==> config.mk <==
export PLATFORM = asap7
export DESIGN_NAME = gpu_command_decoder
export DESIGN_NICKNAME = d
export VERILOG_FILES = /design/src/rtl/gpu_pkg.sv /design/src/rtl/gpu_instr_fifo.sv /design/src/rtl/gpu_command_decoder.sv
export SDC_FILE = /design/constraint.sdc
export NUM_CORES = 1
export LEC_CHECK = 0
export BUFFER_PORTS_ARGS = -buffer_cell BUFx2_ASAP7_75t_R
export CORE_MARGIN = 1
export CORE_UTILIZATION = 35
export CORNER = TC
export DETAILED_ROUTE_END_ITERATION = 6
export GPL_ROUTABILITY_DRIVEN = 1
export SLEW_MARGIN = 20
export SYNTH_ARGS = -nofsm -noshare
export SYNTH_HDL_FRONTEND = slang
export SYNTH_HIERARCHICAL = 1
export SYNTH_MINIMUM_KEEP_SIZE = 0
export SYNTH_SLANG_ARGS = --single-unit
==> constraint.sdc <==
# times in ps, capacitances in fF
create_clock -name clk -period 1575 [get_ports clk]
set_clock_uncertainty 10 [all_clocks]
set_input_delay 157.5 -clock clk [delete_from_list [all_inputs] [get_ports clk]]
set_output_delay 157.5 -clock clk [all_outputs]
set_load 2 [all_outputs]
==> src/rtl/gpu_pkg.sv <==
// gpu_pkg: shared opcode encoding, default widths and the draw-instruction
// bundle used by the GPU command decoder and its instruction FIFO.
package gpu_pkg;

    localparam int GPU_WIDTH_BITS   = 10;
    localparam int GPU_HEIGHT_BITS  = 9;
    localparam int GPU_CHANNEL_BITS = 8;
    localparam int GPU_PARAM_BITS   = 28;
    localparam int GPU_FIFO_DEPTH   = 4;

    typedef enum logic [3:0] {
        OP_CLR    = 4'd0,
        OP_XY1    = 4'd1,
        OP_XY2    = 4'd2,
        OP_RAD    = 4'd3,
        OP_LINE   = 4'd4,
        OP_RECT   = 4'd5,
        OP_CIRCLE = 4'd6,
        OP_ARC    = 4'd7
    } gpu_op_t;

    typedef struct packed {
        logic [3:0]                  op;
        logic [GPU_WIDTH_BITS-1:0]   x1;
        logic [GPU_HEIGHT_BITS-1:0]  y1;
        logic [GPU_WIDTH_BITS-1:0]   x2;
        logic [GPU_HEIGHT_BITS-1:0]  y2;
        logic [GPU_WIDTH_BITS-1:0]   rad;
        logic [GPU_CHANNEL_BITS-1:0] b;
        logic [GPU_CHANNEL_BITS-1:0] g;
        logic [GPU_CHANNEL_BITS-1:0] r;
        logic [2:0]                  oct;
    } draw_instr_t;

endpackage

==> src/rtl/gpu_instr_fifo.sv <==
// gpu_instr_fifo: synchronous FIFO of draw instructions with flush.
// Ports: clk/rst, push_i+din_i, pop_i, flush_i, dout_o (head), full_o,
// empty_o, count_o.
module gpu_instr_fifo
    import gpu_pkg::*;
#(
    parameter int  DEPTH = GPU_FIFO_DEPTH,
    parameter type T     = draw_instr_t
) (
    input  logic                   clk,
    input  logic                   rst,
    input  logic                   push_i,
    input  T                       din_i,
    input  logic                   pop_i,
    input  logic                   flush_i,
    output T                       dout_o,
    output logic                   full_o,
    output logic                   empty_o,
    output logic [$clog2(DEPTH):0] count_o
);

    localparam int AW = $clog2(DEPTH);
    localparam int CW = AW + 1;

    T              r_mem [DEPTH];
    T              r_last;
    logic [AW-1:0] r_wr_ptr;
    logic [AW-1:0] r_rd_ptr;
    logic [CW-1:0] r_count;
    logic          r_full;

    logic          w_push;
    logic          w_pop;
    logic [CW-1:0] w_count_nxt;

    assign empty_o = (r_count == '0);
    assign full_o  = r_full;
    assign count_o = r_count;

    // Head holds its last shown value while empty.
    assign dout_o  = empty_o ? r_last : r_mem[r_rd_ptr];

    assign w_push = push_i && !r_full && !flush_i;
    assign w_pop  = pop_i && !empty_o && !flush_i;

    always_comb begin
        w_count_nxt = r_count;
        if (flush_i)
            w_count_nxt = '0;
        else
            w_count_nxt = r_count + CW'(w_push) - CW'(w_pop);
    end

    always_ff @(posedge clk or posedge rst) begin
        if (rst) begin
            for (int i = 0; i < DEPTH; i++)
                r_mem[i] <= '0;
            r_last   <= '0;
            r_wr_ptr <= '0;
            r_rd_ptr <= '0;
            r_count  <= '0;
            r_full   <= 1'b0;
        end else begin
            r_last  <= dout_o;
            r_count <= w_count_nxt;
            r_full  <= (w_count_nxt == CW'(DEPTH));
            if (flush_i) begin
                r_wr_ptr <= '0;
                r_rd_ptr <= '0;
            end else begin
                if (w_push) begin
                    r_mem[r_wr_ptr] <= din_i;
                    r_wr_ptr        <= r_wr_ptr + 1'b1;
                end
                if (w_pop)
                    r_rd_ptr <= r_rd_ptr + 1'b1;
            end
        end
    end

endmodule

==> src/rtl/gpu_command_decoder.sv <==
// gpu_command_decoder: decodes command words into shadow xy1/xy2/rad and
// buffers snapshotted draw instructions for the rasteriser.
// Ports: cmd_valid_i/cmd_ready_o/opcode_i/parameters_i command handshake,
// flush_i, instr_valid_o/instr_ready_i plus head fields opcode_o..b_o,
// reg_write_o and illegal_o pulses, count_o buffered entries.
module gpu_command_decoder
    import gpu_pkg::*;
#(
    parameter int WIDTH_BITS   = GPU_WIDTH_BITS,
    parameter int HEIGHT_BITS  = GPU_HEIGHT_BITS,
    parameter int CHANNEL_BITS = GPU_CHANNEL_BITS,
    parameter int PARAM_BITS   = GPU_PARAM_BITS,
    parameter int FIFO_DEPTH   = GPU_FIFO_DEPTH
) (
    input  logic                        clk,
    input  logic                        rst,
    input  logic                        cmd_valid_i,
    output logic                        cmd_ready_o,
    input  logic [3:0]                  opcode_i,
    input  logic [PARAM_BITS-1:0]       parameters_i,
    input  logic                        flush_i,
    output logic                        instr_valid_o,
    input  logic                        instr_ready_i,
    output logic [3:0]                  opcode_o,
    output logic [WIDTH_BITS-1:0]       x1_o,
    output logic [HEIGHT_BITS-1:0]      y1_o,
    output logic [WIDTH_BITS-1:0]       x2_o,
    output logic [HEIGHT_BITS-1:0]      y2_o,
    output logic [WIDTH_BITS-1:0]       rad_o,
    output logic [2:0]                  oct_o,
    output logic [CHANNEL_BITS-1:0]     r_o,
    output logic [CHANNEL_BITS-1:0]     g_o,
    output logic [CHANNEL_BITS-1:0]     b_o,
    output logic                        reg_write_o,
    output logic                        illegal_o,
    output logic [$clog2(FIFO_DEPTH):0] count_o
);

    localparam int W = WIDTH_BITS;
    localparam int H = HEIGHT_BITS;
    localparam int C = CHANNEL_BITS;

    typedef struct packed {
        logic [3:0]   op;
        logic [W-1:0] x1;
        logic [H-1:0] y1;
        logic [W-1:0] x2;
        logic [H-1:0] y2;
        logic [W-1:0] rad;
        logic [C-1:0] b;
        logic [C-1:0] g;
        logic [C-1:0] r;
        logic [2:0]   oct;
    } instr_t;

    logic [W-1:0] r_x1, r_x2, r_rad;
    logic [H-1:0] r_y1, r_y2;
    logic         r_live;
    logic         r_reg_write;
    logic         r_illegal;

    logic         w_full;
    logic         w_empty;
    logic         w_accept;
    logic         w_push;
    logic         w_pop;
    logic [W-1:0] w_px;
    logic [H-1:0] w_py;
    instr_t       w_din;
    instr_t       w_head;

    // r_live keeps ready low while reset is held.
    assign cmd_ready_o = r_live && !w_full;
    assign w_accept    = cmd_valid_i && cmd_ready_o;
    assign w_push      = w_accept && (opcode_i[3:2] == 2'b01);
    assign w_pop       = instr_valid_o && instr_ready_i;

    assign w_px = parameters_i[W-1:0];
    assign w_py = parameters_i[W+H-1:W];

    always_comb begin
        w_din     = '0;
        w_din.op  = opcode_i;
        w_din.x1  = r_x1;
        w_din.y1  = r_y1;
        w_din.x2  = r_x2;
        w_din.y2  = r_y2;
        w_din.rad = r_rad;
        w_din.b   = parameters_i[C-1:0];
        w_din.g   = parameters_i[2*C-1:C];
        w_din.r   = parameters_i[3*C-1:2*C];
        if (opcode_i == OP_ARC)
            w_din.oct = parameters_i[PARAM_BITS-1 -: 3];
    end

    always_ff @(posedge clk or posedge rst) begin
        if (rst) begin
            r_x1        <= '0;
            r_y1        <= '0;
            r_x2        <= '0;
            r_y2        <= '0;
            r_rad       <= '0;
            r_live      <= 1'b0;
            r_reg_write <= 1'b0;
            r_illegal   <= 1'b0;
        end else begin
            r_live      <= 1'b1;
            r_reg_write <= w_accept && !opcode_i[3];
            r_illegal   <= w_accept && opcode_i[3];
            if (w_accept) begin
                unique case (opcode_i)
                    OP_CLR: begin
                        r_x1  <= '0;
                        r_y1  <= '0;
                        r_x2  <= '0;
                        r_y2  <= '0;
                        r_rad <= '0;
                    end
                    OP_XY1: begin
                        r_x1 <= w_px;
                        r_y1 <= w_py;
                    end
                    OP_XY2: begin
                        r_x2 <= w_px;
                        r_y2 <= w_py;
                    end
                    OP_RAD: r_rad <= w_px;
                    default: ;
                endcase
            end
        end
    end

    gpu_instr_fifo #(
        .DEPTH (FIFO_DEPTH),
        .T     (instr_t)
    ) u_fifo (
        .clk     (clk),
        .rst     (rst),
        .push_i  (w_push),
        .din_i   (w_din),
        .pop_i   (w_pop),
        .flush_i (flush_i),
        .dout_o  (w_head),
        .full_o  (w_full),
        .empty_o (w_empty),
        .count_o (count_o)
    );

    assign instr_valid_o = !w_empty;
    assign opcode_o      = w_head.op;
    assign x1_o          = w_head.x1;
    assign y1_o          = w_head.y1;
    assign x2_o          = w_head.x2;
    assign y2_o          = w_head.y2;
    assign rad_o         = w_head.rad;
    assign oct_o         = w_head.oct;
    assign r_o           = w_head.r;
    assign g_o           = w_head.g;
    assign b_o           = w_head.b;
    assign reg_write_o   = r_reg_write;
    assign illegal_o     = r_illegal;

endmodule
==> asap7_excerpts/config.mk <==
# From asap7/config.mk (excerpt)
# The design's config.mk overrides what is set with ?=.
export DONT_USE_CELLS          = *x1p*_ASAP7* *xp*_ASAP7*
export DONT_USE_CELLS          += SDF* ICG*
export IO_PLACER_H             ?= M4
export IO_PLACER_V             ?= M5
export PLACE_DENSITY ?= 0.60
export MIN_ROUTING_LAYER       ?= M2
export MIN_CLK_ROUTING_LAYER   ?= M4
export MAX_ROUTING_LAYER       ?= M7
==> asap7_excerpts/tech.lef <==
# From asap7/lef/asap7_tech_1x_201209.lef (excerpt)
LAYER M1
  TYPE ROUTING ;
  DIRECTION VERTICAL ;
  PITCH 0.036 ;
  WIDTH 0.018 ;
END M1
LAYER M2
  TYPE ROUTING ;
  DIRECTION HORIZONTAL ;
  WIDTH 0.018 ;
  PITCH 0.045 0.036 ;
END M2
LAYER M3
  TYPE ROUTING ;
  DIRECTION VERTICAL ;
  PITCH 0.036 ;
  WIDTH 0.018 ;
END M3
LAYER M4
  TYPE ROUTING ;
  DIRECTION HORIZONTAL ;
  PITCH 0.048 ;
  WIDTH 0.024 ;
END M4
LAYER M5
  TYPE ROUTING ;
  DIRECTION VERTICAL ;
  PITCH 0.048 ;
  WIDTH 0.024 ;
END M5
LAYER M6
  TYPE ROUTING ;
  DIRECTION HORIZONTAL ;
  PITCH 0.064 ;
  WIDTH 0.032 ;
END M6
LAYER M7
  TYPE ROUTING ;
  DIRECTION VERTICAL ;
  PITCH 0.064 ;
  WIDTH 0.032 ;
  TYPE ROUTING ;
  DIRECTION VERTICAL ;
END M7
# From asap7/lef/asap7sc7p5t_28_R_1x_220121a.lef (excerpt)
SITE asap7sc7p5t
  CLASS CORE ;
  SIZE 0.054 BY 0.270 ;
END asap7sc7p5t
==> asap7_excerpts/setRC.tcl <==
# From asap7/setRC.tcl (excerpt)
# kohm/um and fF/um, for estimates until the routed wires are extracted.
set_layer_rc -layer M2 -resistance 4.62311E-02 -capacitance 1.84542E-01
set_layer_rc -layer M3 -resistance 3.63251E-02 -capacitance 1.53955E-01
set_layer_rc -layer M4 -resistance 2.03083E-02 -capacitance 1.89434E-01
set_layer_rc -layer M5 -resistance 1.93005E-02 -capacitance 1.71593E-01
set_layer_rc -layer M6 -resistance 1.18619E-02 -capacitance 1.76146E-01
set_layer_rc -layer M7 -resistance 1.25311E-02 -capacitance 1.47030E-01
set_wire_rc -signal -resistance 3.23151E-02 -capacitance 1.73323E-01
set_wire_rc -clock -resistance 5.13971E-02 -capacitance 1.44549E-01
==> asap7_excerpts/cells.lib <==
/* Parts of the Liberty data used for synthesis and timing (excerpt, values as in the source).
   Cells: for some kinds of gate, the type with the most total area after synthesis (run 1). Some
   cells of the worst setup path after synthesis (run 1) are included. Delay tables are given for
   some arcs of that path, cut to the rows and columns near its slews and loads. Where several
   tables fit an arc's edges, the slowest sets its delay; tables that set no delay on this path are
   left out. Units and nominal conditions, the same in each file, are given once. Everything else is
   left out. */
/* asap7/lib/NLDM/asap7sc7p5t_INVBUF_RVT_TT_nldm_220122.lib.gz */
library (asap7sc7p5t_INVBUF_RVT_TT_nldm_211120) {
  delay_model : table_lookup;
  capacitive_load_unit (1,ff);
  leakage_power_unit : "1pW";
  time_unit : "1ps";
  voltage_unit : "1V";
  nom_temperature : 25;
  nom_voltage : 0.7;
  operating_conditions (PVT_0P7V_25C) {
    process : 1;
    temperature : 25;
    voltage : 0.7;
  }
  cell (INVx1_ASAP7_75t_R) {
    area : 0.04374;
    leakage_power () {
      value : 51.1588;
    }
    pin (Y) {
      direction : output;
      function : "!A";
      max_capacitance : 46.08;
    }
    pin (A) {
      direction : input;
      capacitance : 0.619928;
      rise_capacitance : 0.619928;
      fall_capacitance : 0.619647;
    }
  }
}
/* asap7/lib/NLDM/asap7sc7p5t_OA_RVT_TT_nldm_211120.lib.gz */
library (asap7sc7p5t_OA_RVT_TT_nldm_211120) {
  cell (OA21x2_ASAP7_75t_R) {
    area : 0.10206;
    leakage_power () {
      value : 177.822;
    }
    pin (Y) {
      direction : output;
      function : "(A1 * B) + (A2 * B)";
      max_capacitance : 92.16;
    }
    pin (A1) {
      direction : input;
      capacitance : 0.554684;
      rise_capacitance : 0.547145;
      fall_capacitance : 0.554684;
    }
    pin (A2) {
      direction : input;
      capacitance : 0.584891;
      rise_capacitance : 0.583924;
      fall_capacitance : 0.584891;
    }
    pin (B) {
      direction : input;
      capacitance : 0.572654;
      rise_capacitance : 0.572654;
      fall_capacitance : 0.565111;
    }
  }
}
/* asap7/lib/NLDM/asap7sc7p5t_SEQ_RVT_TT_nldm_220123.lib */
library (asap7sc7p5t_SEQ_RVT_TT_nldm_220123) {
  lu_table_template (delay_template_7x7) {
    variable_1 : input_net_transition;
    variable_2 : total_output_net_capacitance;
  }
  cell (DFFASRHQNx1_ASAP7_75t_R) {
    area : 0.37908;
    leakage_power () {
      value : 288.555;
    }
    pin (QN) {
      direction : output;
      function : "IQN";
      max_capacitance : 46.08;
      timing () {
        related_pin : "CLK";
        timing_sense : non_unate;
        timing_type : rising_edge;
        cell_fall (delay_template_7x7) {
          index_1 ("5, 10, 20");
          index_2 ("1.44, 2.88, 5.76, 11.52");
          values ( \
            "58.133, 67.2161, 80.6453, 102.26", \
            "59.8579, 68.9454, 82.3745, 103.994", \
            "63.2169, 72.3062, 85.7377, 107.359" \
          );
        }
      }
    }
    pin (CLK) {
      direction : input;
      capacitance : 0.462899;
      rise_capacitance : 0.462899;
      fall_capacitance : 0.461096;
    }
    pin (D) {
      direction : input;
      capacitance : 0.561679;
      rise_capacitance : 0.561679;
      fall_capacitance : 0.558755;
    }
    pin (RESETN) {
      direction : input;
      capacitance : 0.73979;
      rise_capacitance : 0.73979;
      fall_capacitance : 0.737324;
    }
    pin (SETN) {
      direction : input;
      capacitance : 1.07945;
      rise_capacitance : 1.07724;
      fall_capacitance : 1.07945;
    }
    ff (IQN,IQNN) {
      clear : "!SETN";
      clocked_on : "CLK";
      next_state : "!D";
      preset : "!RESETN";
    }
  }
}
/* asap7/lib/NLDM/asap7sc7p5t_SIMPLE_RVT_TT_nldm_211120.lib.gz */
library (asap7sc7p5t_SIMPLE_RVT_TT_nldm_211120) {
  lu_table_template (delay_template_7x7_x1) {
    variable_1 : input_net_transition;
    variable_2 : total_output_net_capacitance;
  }
  cell (AND3x1_ASAP7_75t_R) {
    area : 0.08748;
    pin (Y) {
      direction : output;
      function : "(A * B * C)";
      max_capacitance : 46.08;
      timing () {
        related_pin : "C";
        timing_sense : positive_unate;
        timing_type : combinational;
        cell_rise (delay_template_7x7_x1) {
          index_1 ("5, 10, 20, 40");
          index_2 ("0.72, 1.44");
          values ( \
            "23.3016, 27.0503", \
            "24.2844, 28.0267", \
            "26.0358, 29.7683", \
            "28.9377, 32.7618" \
          );
        }
      }
    }
    pin (A) {
      direction : input;
      capacitance : 0.589755;
      rise_capacitance : 0.589102;
      fall_capacitance : 0.589755;
    }
    pin (B) {
      direction : input;
      capacitance : 0.553015;
      rise_capacitance : 0.553015;
      fall_capacitance : 0.541101;
    }
    pin (C) {
      direction : input;
      capacitance : 0.55229;
      rise_capacitance : 0.55229;
      fall_capacitance : 0.539277;
    }
  }
  cell (NAND2x1_ASAP7_75t_R) {
    area : 0.08748;
    leakage_power () {
      value : 91.2355;
    }
    pin (Y) {
      direction : output;
      function : "(!A) + (!B)";
      max_capacitance : 46.08;
    }
    pin (A) {
      direction : input;
      capacitance : 0.990183;
      rise_capacitance : 0.990183;
      fall_capacitance : 0.953971;
    }
    pin (B) {
      direction : input;
      capacitance : 0.990331;
      rise_capacitance : 0.988843;
      fall_capacitance : 0.990331;
    }
  }
  cell (NAND3x2_ASAP7_75t_R) {
    area : 0.2916;
    pin (Y) {
      direction : output;
      function : "(!A) + (!B) + (!C)";
      max_capacitance : 92.16;
      timing () {
        related_pin : "C";
        timing_sense : negative_unate;
        timing_type : combinational;
        cell_rise (delay_template_7x7_x1) {
          index_1 ("40, 80");
          index_2 ("2.88, 5.76");
          values ( \
            "30.3928, 36.5125", \
            "41.7098, 49.9262" \
          );
        }
      }
    }
    pin (A) {
      direction : input;
      capacitance : 2.64384;
      rise_capacitance : 2.63564;
      fall_capacitance : 2.64384;
    }
    pin (B) {
      direction : input;
      capacitance : 2.58437;
      rise_capacitance : 2.58437;
      fall_capacitance : 2.48256;
    }
    pin (C) {
      direction : input;
      capacitance : 2.38467;
      rise_capacitance : 2.38467;
      fall_capacitance : 2.26772;
    }
  }
  cell (OR3x1_ASAP7_75t_R) {
    area : 0.08748;
    leakage_power () {
      value : 98.7865;
    }
    pin (Y) {
      direction : output;
      function : "(A) + (B) + (C)";
      max_capacitance : 46.08;
    }
    pin (A) {
      direction : input;
      capacitance : 0.591509;
      rise_capacitance : 0.591509;
      fall_capacitance : 0.589412;
    }
    pin (B) {
      direction : input;
      capacitance : 0.553062;
      rise_capacitance : 0.541743;
      fall_capacitance : 0.553062;
    }
    pin (C) {
      direction : input;
      capacitance : 0.553348;
      rise_capacitance : 0.540973;
      fall_capacitance : 0.553348;
    }
  }
  cell (XNOR2x2_ASAP7_75t_R) {
    area : 0.16038;
    pin (Y) {
      direction : output;
      function : "(A * B) + (!A * !B)";
      max_capacitance : 92.16;
      timing () {
        related_pin : "B";
        timing_sense : negative_unate;
        timing_type : combinational;
        when : "!A";
        cell_fall (delay_template_7x7_x1) {
          index_1 ("40, 80");
          index_2 ("1.44, 2.88");
          values ( \
            "42.1618, 45.8018", \
            "47.7911, 51.4048" \
          );
        }
      }
    }
    pin (A) {
      direction : input;
      capacitance : 0.972655;
      rise_capacitance : 0.968393;
      fall_capacitance : 0.972655;
    }
    pin (B) {
      direction : input;
      capacitance : 0.940348;
      rise_capacitance : 0.940348;
      fall_capacitance : 0.83577;
    }
  }
}
# The excerpt's cells in the synthesized netlist (run 1)
# synth_cell_usage
cell_type,count,total_area_um2
DFFASRHQNx1,454,172.102
NAND2x1,478,41.815
OA21x2,395,40.314
INVx1,307,13.428
OR3x1,81,7.086
AND3x1,45,3.937
XNOR2x2,6,0.962
NAND3x2,1,0.292
other types (23),405,43.944
all cells,2172,323.880

# Cell delays on the worst setup path before layout (run 1)
# Ideal clock, no wire load.
# synth_launch
path_kind,reg2reg
launch_clock_arrival_ps,0.0
# synth_arcs
cell_type,arc,edges,input_transition_ps,load_fF,arc_delay_ps,out_arrival_ps
DFFASRHQNx1,CLK to QN,rise to fall,0.0,5.69,78.6,78.6
NAND3x2,C to Y,fall to rise,56.0,5.45,41.1,119.7
INVx1,A to Y,rise to fall,45.7,4.83,33.2,152.9
BUFx2,A to Y,fall to fall,40.6,5.92,39.1,192.0
INVx1,A to Y,fall to rise,24.8,2.48,21.1,213.1
AND2x2,A to Y,rise to rise,27.2,1.73,25.3,238.4
INVx1,A to Y,rise to fall,13.3,1.53,11.5,249.9
XNOR2x2,A to Y,fall to rise,13.5,0.54,29.1,279.0
OR3x1,C to Y,rise to rise,9.7,0.62,15.5,294.5
INVx1,A to Y,rise to fall,9.8,2.00,11.9,306.4
FAx1,B to CON,fall to rise,15.7,0.94,25.6,332.0
XNOR2x2,B to Y,rise to fall,44.3,0.84,41.2,373.3
XNOR2x2,B to Y,fall to rise,10.8,0.53,27.9,401.1
AND2x2,B to Y,rise to rise,9.5,1.11,20.0,421.2
AND3x1,C to Y,rise to rise,10.6,0.56,23.6,444.8
# synth_capture
arrival_ps,444.8
required_ps,1543.3
setup_slack_ps,1098.6

==> results of run 1 <==
==> worst paths after layout <==
path	startpoint	end	slack, ps	depth (start not counted)
max	u_fifo/count_o[1]	y2_o[2]	810	6
min	r_rad[8]	r_rad[8]	48	1
max reg2reg	u_fifo/count_o[1]	u_fifo/full_o	990	13
min reg2reg	r_rad[8]	r_rad[8]	48	1
max in group asynchronous	rst	u_fifo/r_mem[118]	1131	4
min in group asynchronous	rst	u_fifo/r_mem[287]	77	2
==> power by group through the flow <==
stage / Combinational [W] / Sequential, W / Clock, W
global placement: 0.000200 / 0.000410 / 0
finish: 0.000201 / 0.000403 / 0.000263
detailed placement: 0.000201 / 0.000411 / 0
floorplan: 0.000154 / 0.000416 / 0
global route: 0.000213 / 0.000405 / 0.000277
CTS: 0.000202 / 0.000403 / 0.000267
==> sequential cells by signal (all words and copies together), names as in the netlist <==
name	count
illegal_o	1
r_live	1
r_rad	10
r_x1	10
r_x2	10
r_y1	9
r_y2	9
reg_write_o	1
u_fifo/count_o	3
u_fifo/full_o	1
u_fifo/r_last	79
u_fifo/r_mem	316
u_fifo/r_rd_ptr	2
u_fifo/r_wr_ptr	2
==> cell usage in the layout, fill, tap and decap left out, types with 2 or more instances in the layout <==
| cell | netlist | routed |
|---|---|---|
| BUFx16f | 0 | 24 |
| OA211x2 | 158 | 158 |
| TIEHIx1 | 2 | 455 |
| BUFx24 | 0 | 2 |
| INVx4 | 0 | 2 |
| BUFx6f | 18 | 4 |
| NOR2x1 | 7 | 7 |
| OR5x1 | 5 | 5 |
| AND2x2 | 5 | 5 |
| INVx1 | 307 | 304 |
| BUFx3 | 33 | 12 |
| XNOR2x2 | 6 | 6 |
| AND4x1 | 2 | 2 |
| BUFx10 | 0 | 9 |
| AND5x2 | 2 | 2 |
| BUFx2 | 87 | 125 |
| BUFx8 | 0 | 7 |
| OR2x2 | 2 | 2 |
| NAND2x1 | 478 | 478 |
| OR3x1 | 81 | 81 |
| AO21x2 | 20 | 20 |
| INVx2 | 1 | 2 |
| INVx3 | 1 | 5 |
| DFFASRHQNx1 | 454 | 454 |
| OR4x1 | 3 | 3 |
| AOI21x1 | 20 | 20 |
| OA21x2 | 395 | 395 |
| AO21x1 | 19 | 19 |
| AND3x1 | 45 | 45 |
==> final cells by class <==
class / instances / share of cell area [%]
inverter: 309 / 3.80
multi-input combinational: 1253 / 34.0
timing repair buffer: 142 / 3.32
clock inverter: 7 / 0.255
sequential: 454 / 47.9
tap: 281 / 2.28
tie: 455 / 5.54
clock buffer: 41 / 2.90
==> worst max-delay path, stage by stage, from the launching register on <==
cell and delay (ps):
DFFASRHQNx1 86, NAND3x2 97, INVx3 90, BUFx3 92, OR3x1 60, OA21x2 25
BUFx2 24
==> metal layers <==
layer | vias to the layer above | wire [um] | GRT usage (%) | share of wire (%)
M1 | 7483 | - | - | -
M2 | 12100 | 2780 | 19.7 | 40
M3 | 1118 | 3450 | 16.2 | 49
M4 | 109 | 596 | 1.40 | 8.5
M5 | 0 | 162 | 1.34 | 2.3
M6 | 0 | 0 | 0 | 0
M7 | - | 0 | 0 | 0
==> kinds of logic after synthesis <==
| family | Yosys count | synth area share, % |
|---|---|---|
| buf+inv | 463 | 9.05 |
| xor+xnor | 7 | 0.347 |
| compound gates | 613 | 20.0 |
| simple gates | 632 | 17.3 |
| flops | 454 | 53.1 |
| fa+ha+maj | 1 | 0.0630 |
| other cells | 2 | 0.0270 |
==> per-stage QoR <==
step / hold WS [ps] / area [sq um]
after floorplan: 46.0 / 344
after global placement: 48.2 / 347
after detailed placement: 48.4 / 347
after CTS: 47.9 / 359
after global routing: 49.5 / 360
final: 47.5 / 360
==> run summary, run 1 <==
cts repair resizes - 0
# port buffers - 121
chip width - 32.4 um
Synth Flop Type - DFFASRHQNx1
GR Overflow Total - 0
worst-path fanout max - 48
top-area cell type share of the netlist area - 53.1%
worst vdd ir - 0.000993 V
Pwr Density - 2410 mW/mm^2
NumNets Final - 2,679
largest net degree at the start of global routing - 156
Leakage - 284 nW
total core area - 918 sq um
clock buffer depth - 3
Critical Path Source Type - flop
most frequent cell after synthesis - NAND2x1
Area contributors post-synth - DFFASRHQNx1 53%, NAND2x1 13%, OA21x2 12%
mapped cell area - 324 sq um
Sequential Power Share - 46.5%
Synthesis Warnings - 33
Cells after Synth - 2,172
layout cell share with drive strength beyond 1 - 29.5%
sequential element share of the synthesized area - 53.1%
Die ar. - 0.00105 sq mm
Initial Util - 35.3%
Net Sw Power - 0.000249 W
pre-CTS setup slack - 913 ps
Slew @ Worst Pin - 256 ps
H-tree Lvls - 1
RSZ-0062 raised after global routing - no
# IOs - 123
first-pass GRT wire length - 10.7 mm
post-layout power - 0.000867 W
final setup vio count - 0
CP arrival - 597 ps
Avg Inst Size Synth - 0.149 sq um
Req. time, crit path - 1408 ps
Tmin final - 765 ps
Clk pwr share - 30.4%
Via density - 7.08
n_diodes - 0
Net Sw Frac - 28.7%
Worst-Skew Late Latency - 102 ps
filler instances - 4,362
Synth-to-Final Area Change - 11.0%
Std-Cell Rows - 112
Routed Antenna Nets - 0
CTS sink count - 454
Max Cap Viol - 0
total placed cells including tap cells - 2,892
Comb power frac - 23.1%
total negative setup slack - 0 ps
vias post-DR - 20.8k
drc violations - 0
Cell variety after synth - 31
kind of critical path - flop to primary output
leading area contributor after synthesis - DFFASRHQNx1
Initial DRC Count - 503
vias in the first global route - 18.9k
CTS tree - done
Reg area - 172 sq um
fin util - 39.2%
Post-CTS Hold Buffers - 0
number of buffers created by CTS - 26
Yosys reg bits - 454
final worst-path cycle share - 48.6%
die height - 32.4 um
drt pass-1 iters - 4
Slew Limit Fails - 0
wire per inst - 2.37 um
Internal Power - 0.000618 W
fmax - 1310 MHz
status - finished clean
RePlAce Congestion - 0.544
final hold viol count - 0
Clock transition at path regs - 17 ps
Post-DP HPWL - 4.07 mm
Root Buffer - BUFx8
number of setup buffers added after CTS - 0
Multi-input gate area - 122 sq um
setup ws final - 810 ps
min-delay worst type - flop to flop
Async S/R FF share, synth - 100%
Total GRT Usage - 7.91%
Critical Path End Type - primary output
final WL - 6.98 mm
commonest cells in the netlist - 478 x NAND2x1, 454 x DFFASRHQNx1, 395 x OA21x2
Max-slew headroom - 20.1%
final non-filler cell total - 2,942
No activity file was read; power rests on OpenSTA's default activity.
==> run 2: changes to the inputs <==
Clock period 1575 ps to 780 ps, I/O delays scaled along.
==> run 2 against run 1 <==
Register-to-register slack worse by 680 ps. Power up 100%. Setup slack worse by 600 ps.
==> run summary, run 2 (synthesis results as in run 1) <==
status - finished clean (unchanged)
n_diodes - 0 (unchanged)
RSZ-0062 raised after global routing - no (unchanged)
Worst-Skew Late Latency - 97 ps (was 102 ps)
Leakage - 290 nW (was 284 nW)
Post-DP HPWL - 4.05 mm (was 4.07 mm)
CP arrival - 486 ps (was 597 ps)
# port buffers - 121 (unchanged)
number of flip-flops in the largest register - 316 (unchanged)
Max-slew headroom - 12.5% (was 20.1%)
final hold viol count - 0 (unchanged)
cts repair resizes - 0 (unchanged)
die height - 32.4 um (unchanged)
biggest regs - u_fifo/r_mem x316, u_fifo/r_last x79 (unchanged)
Critical Path Source Type - flop (unchanged)
vias in the first global route - 19.0k (was 18.9k)
Largest Register - u_fifo/r_mem (unchanged)
first-pass GRT wire length - 10.6 mm (was 10.7 mm)
layout cell share with drive strength beyond 1 - 30.1% (was 29.5%)
drc violations - 0 (unchanged)
Synth-to-Final Area Change - 11.8% (was 11.0%)
chip width - 32.4 um (unchanged)
H-tree Lvls - 1 (unchanged)
Routed Antenna Nets - 0 (unchanged)
final worst-path cycle share - 73.6%
Slew Limit Fails - 0 (unchanged)
CTS sink count - 454 (unchanged)
CP top delay family - buffers and inverters (unchanged)
number of buffers created by CTS - 27 (was 26)
Critical Path End Type - primary output (unchanged)
Clock transition at path regs - 18 ps (was 17 ps)
total negative setup slack - 0 ps (unchanged)
Die ar. - 0.00105 sq mm (unchanged)
crit path cell chain - NAND3x2 -> INVx3 -> BUFx3 -> OR3x1 -> OA21x2 -> BUFx2 (unchanged)
clock buffer depth - 3 (unchanged)
largest net degree at the start of global routing - 127 (was 156)
Std-Cell Rows - 112 (unchanged)
worst vdd ir - 0.00196 V (was 0.000993 V)
Max Cap Viol - 0 (unchanged)
leading cell type in the layout, fill and taps excluded - NAND2x1 (unchanged)
R2R Setup Slk - 311 ps (was 990 ps)
worst-path fanout max - 57 (was 48)
Slew @ Worst Pin - 280 ps (was 256 ps)
fmax - 1740 MHz
Req. time, crit path - 692 ps (was 1408 ps)
NumNets Final - 2,702 (was 2,679)
RePlAce Congestion - 0.532 (was 0.544)
max incr delay on CP - 91 ps (was 97 ps)
commonest cells after routing, fill and taps aside - 478 x NAND2x1, 455 x TIEHIx1, 454 x DFFASRHQNx1 (unchanged)
vias post-DR - 20.8k (about the same)
wire per inst - 2.34 um (was 2.37 um)
CP Buf/Inv Count - 3 (unchanged)
Initial Util - 35.3% (unchanged)
Root Buffer - BUFx8 (unchanged)
# IOs - 123 (unchanged)
Pwr Density - 4800 mW/mm^2 (was 2410 mW/mm^2)
Tmin final - 574 ps
GR Overflow Total - 0 (unchanged)
final setup vio count - 0 (unchanged)
total core area - 918 sq um (unchanged)
drt pass-1 iters - 4 (unchanged)
min-delay worst type - primary input to flop (was flop to flop)
number of setup buffers added after CTS - 0 (unchanged)
Via density - 7.02 (was 7.08)
Total GRT Usage - 7.84% (was 7.91%)
slowest CP cell - BUFx3 (was NAND3x2)
kind of critical path - flop to primary output (unchanged)
Initial DRC Count - 424 (was 503)
Post-CTS Hold Buffers - 12 (was 0)
final WL - 6.94 mm (was 6.98 mm)
filler instances - 4,321 (was 4,362)
CTS tree - done (unchanged)
post-layout power - 0.00174 W (was 0.000867 W)
-- run 2: layer usage --
metal | track usage, % | wire [um] | vias up
M1 | - | - | 7527
M2 | 18.9 | 2730 | 12200
M3 | 16.4 | 3500 | 977
M4 | 1.43 | 545 | 116
M5 | 1.44 | 159 | 2
M6 | 0 | 0 | 0
M7 | 0 | 0 | -
-- run 2: layout make-up --
cell class              instances  area, sq um  area share [%]
clock inverters                 6        0.612           0.169
flip-flops and latches        454          172            47.5
clock buffers                  41         10.1            2.80
tie cells                     455         19.9            5.50
multi-input cells            1253          122            33.8
well taps                     281         8.19            2.26
repair buffers                164         15.0            4.15
inverters                     309         13.7            3.79
-- run 2: worst reg2reg max path, delay by kind of cell (launching register included) --
family	cells	stage delay (ps)
AND/OR/NAND/NOR	3	232
buffers and inverters	4	104
flip-flops	1	71
AO/OA/AOI/OAI	1	29
-- run 2: final timing paths --
path,from,endpoint,cells after the start
worst max-delay path,u_fifo/count_o[1],y2_o[0],6
worst min-delay path,parameters_i[14],u_fifo/r_mem[254],2
max in group asynchronous,rst,u_fifo/r_mem[102],4
worst max register to register,u_fifo/full_o,u_fifo/r_mem[108],8
min in group asynchronous,rst,r_x2[5],3
worst min register to register,r_rad[0],r_rad[0],1
-- run 2: per-stage QoR --
step	worst slack (ps)	util, %	cells	area (sq um)	hold WS (ps)
CTS	201	39.1	2950	359	0.0616
finish	206	39.4	2963	362	7.06
detailed placement	312	37.9	2891	347	48.4
global route	182	39.4	2963	362	0.171
floorplan	139	-	2625	344	46.0
global placement	311	37.9	2891	347	47.9
-- run 2: power by group --
group | internal, W | total, W | switching (W)
registers | 0.000756 | 0.000814 | 0.0000579
logic | 0.000211 | 0.000407 | 0.000196
clock network | 0.000272 | 0.000516 | 0.000244
==> run 3: changes to the inputs <==
Clock period 780 ps to 460 ps, I/O delays scaled along.
==> run 3 against run 2 <==
The flow now finishes with violations (max-slew violations, negative setup slack). Final cell count rose by 3.2%. Power increased by 68%. Core utilization up 0.92 points. Design area grew 2.3%. Combinational power up 74%. Critical path depth fell by 1. Critical endpoint is now x1_o[7].
==> run summary, run 3 (synthesis results as in run 1) <==
final setup vio count - 41 (was 0)
slowest CP cell - DFFASRHQNx1 (was BUFx3)
vias in the first global route - 19.4k (was 19.0k)
Post-DP HPWL - 4.23 mm (was 4.05 mm)
setup ws final - -46.5 ps (was 206 ps)
number of flip-flops in the largest register - 316 (unchanged)
final WL - 7.16 mm (was 6.94 mm)
kind of critical path - flop to primary output (unchanged)
filler instances - 4,425 (was 4,321)
largest net degree at the start of global routing - 155 (was 127)
max incr delay on CP - 76 ps (was 91 ps)
NumNets Final - 2,796 (was 2,702)
Initial DRC Count - 522 (was 424)
drc violations - 0 (unchanged)
fin util - 40.4% (was 39.4%)
Critical Path Source Type - flop (unchanged)
chip width - 32.4 um (unchanged)
Max Cap Viol - 0 (unchanged)
RSZ-0062 raised after global routing - yes (was no)
drt pass-1 iters - 4 (unchanged)
Worst-Skew Late Latency - 97 ps (about the same)
CP top delay family - flip-flops (was buffers and inverters)
Initial Util - 35.3% (unchanged)
Slew @ Worst Pin - 353 ps (was 280 ps)
Tmin final - 507 ps
Via density - 7.00 (was 7.02)
Max-slew headroom - -10.2% (was 12.5%)
Total GRT Usage - 8.07% (was 7.84%)
status - complete, but fails checks (was finished clean)
first-pass GRT wire length - 10.9 mm (was 10.6 mm)
Root Buffer - BUFx8 (unchanged)
final hold viol count - 0 (unchanged)
# port buffers - 121 (unchanged)
die height - 32.4 um (unchanged)
Clock transition at path regs - 20 ps (was 18 ps)
biggest regs - u_fifo/r_mem x316, u_fifo/r_last x79 (unchanged)
commonest cells after routing, fill and taps aside - 471 x NAND2x1, 455 x TIEHIx1, 454 x DFFASRHQNx1 (was 478 x NAND2x1, 455 x TIEHIx1, 454 x DFFASRHQNx1)
vias post-DR - 21.4k (was 20.8k)
wire per inst - 2.34 um (about the same)
Synth-to-Final Area Change - 14.4% (was 11.8%)
Largest Register - u_fifo/r_mem (unchanged)
total core area - 918 sq um (unchanged)
layout cell share with drive strength beyond 1 - 32.7% (was 30.1%)
Leakage - 304 nW (was 290 nW)
leading cell type in the layout, fill and taps excluded - NAND2x1 (unchanged)
CTS tree - done (unchanged)
fmax - 1970 MHz
Pwr Density - 7880 mW/mm^2 (was 4800 mW/mm^2)
worst-path fanout max - 81 (was 57)
Std-Cell Rows - 112 (unchanged)
crit path cell chain - NAND3x2 -> BUFx3 -> BUFx6f -> OA21x2 -> BUFx2 (was NAND3x2 -> INVx3 -> BUFx3 -> OR3x1 -> OA21x2 -> BUFx2)
GR Overflow Total - 0 (unchanged)
Die ar. - 0.00105 sq mm (unchanged)
number of buffers created by CTS - 25 (was 27)
# IOs - 123 (unchanged)
clock buffer depth - 3 (unchanged)
Req. time, crit path - 404 ps (was 692 ps)
CP Buf/Inv Count - 3 (unchanged)
n_diodes - 0 (unchanged)
H-tree Lvls - 1 (unchanged)
CTS sink count - 454 (unchanged)
final worst-path cycle share - 110%
worst vdd ir - 0.00328 V (was 0.00196 V)
Routed Antenna Nets - 0 (unchanged)
failing checks - max-slew violations, negative setup slack
RePlAce Congestion - 0.547 (was 0.532)
post-layout power - 0.00292 W (was 0.00174 W)
min-delay worst type - primary input to flop (unchanged)
CP arrival - 451 ps (was 486 ps)
Critical Path End Type - primary output (unchanged)
Slew Limit Fails - 24 (was 0)
-- run 3: changes by cell type in the layout (fill, tap and decap cells not counted) --
cell     before  now
BUFx2       144  219
BUFx3         7   18
NAND2x1     478  471
NAND2x2       0    7
BUFx10        6   10
BUFx24        4    7
BUFx8         9    6
INVx4         0    3
BUFx16f      25   23
BUFx12f       0    1
BUFx6f       10   11
INVx2         2    3
INVx3         5    6
INVx8         1    0
-- run 3: worst paths after layout --
check | startpoint | endpoint | slack [ps] | cells past startpoint
max | u_fifo/count_o[0] | x1_o[7] | -47 | 5
min | cmd_valid_i | reg_write_o | 6 | 5
max reg2reg | u_fifo/full_o | u_fifo/r_mem[85] | 19 | 9
min reg2reg | r_rad[8] | r_rad[8] | 47 | 1
max in group asynchronous | rst | u_fifo/count_o[0] | 218 | 7
min in group asynchronous | rst | r_rad[2] | 9 | 4
-- run 3: repair_timing --
action	CTS	global route
endpoints found under the hold margin	354	0
hold buffers	95	0
gates resized for setup	4	18
setup endpoints to repair	44	78
pin swaps	0	10
setup buffers	1	4
gates cloned	0	2
-- run 3: stage by stage --
| stage | instance area, sq um | setup WS [ps] | hold slack [ps] | instances | setup TNS (ps) |
|---|---|---|---|---|---|
| after floorplan | 344 | 2.55 | 38.5 | 2625 | 0 |
| after global placement | 351 | 44.0 | 47.7 | 2909 | 0 |
| after detailed placement | 351 | 45.2 | 48.4 | 2909 | 0 |
| after CTS | 368 | 0.467 | 0.269 | 3050 | 0 |
| after global routing | 370 | 0.0253 | 1.15 | 3057 | 0 |
| final | 370 | -46.5 | 6.03 | 3057 | -1365 |
-- run 3: area by class of cell --
class	instances	area, sq um	share of cell area, %
Clock buffer	36	9.21	2.49
Clock inverter	9	0.729	0.197
Tie cell	455	19.9	5.37
Inverter	309	13.8	3.72
Tap cell	281	8.19	2.21
Multi-Input combinational cell	1253	123	33.1
Timing Repair Buffer	259	23.7	6.40
Sequential cell	454	172	46.5
Timing Repair inverter	1	0.0583	0.0157
-- run 3: tightest hold or removal path, stage by stage --
cell	delay, ps
BUFx2	16
BUFx2	23
INVx1	17
OR4x1	20
INVx1	7
-- run 3: metal layers --
metal	GRT usage, %	routed length [um]	part of all wire, %
M4	1.24	542	7.6
M6	0	3	0.042
M7	0	0	0
M5	1.04	120	1.7
M3	16.9	3580	50
M2	20.1	2910	41
-- run 3: where the power goes --
group	switching (W)	total (W)	internal (W)
Combinational	0.000336	0.000707	0.000371
Sequential	0.0000984	0.00138	0.00128
Clock	0.000409	0.000834	0.000425
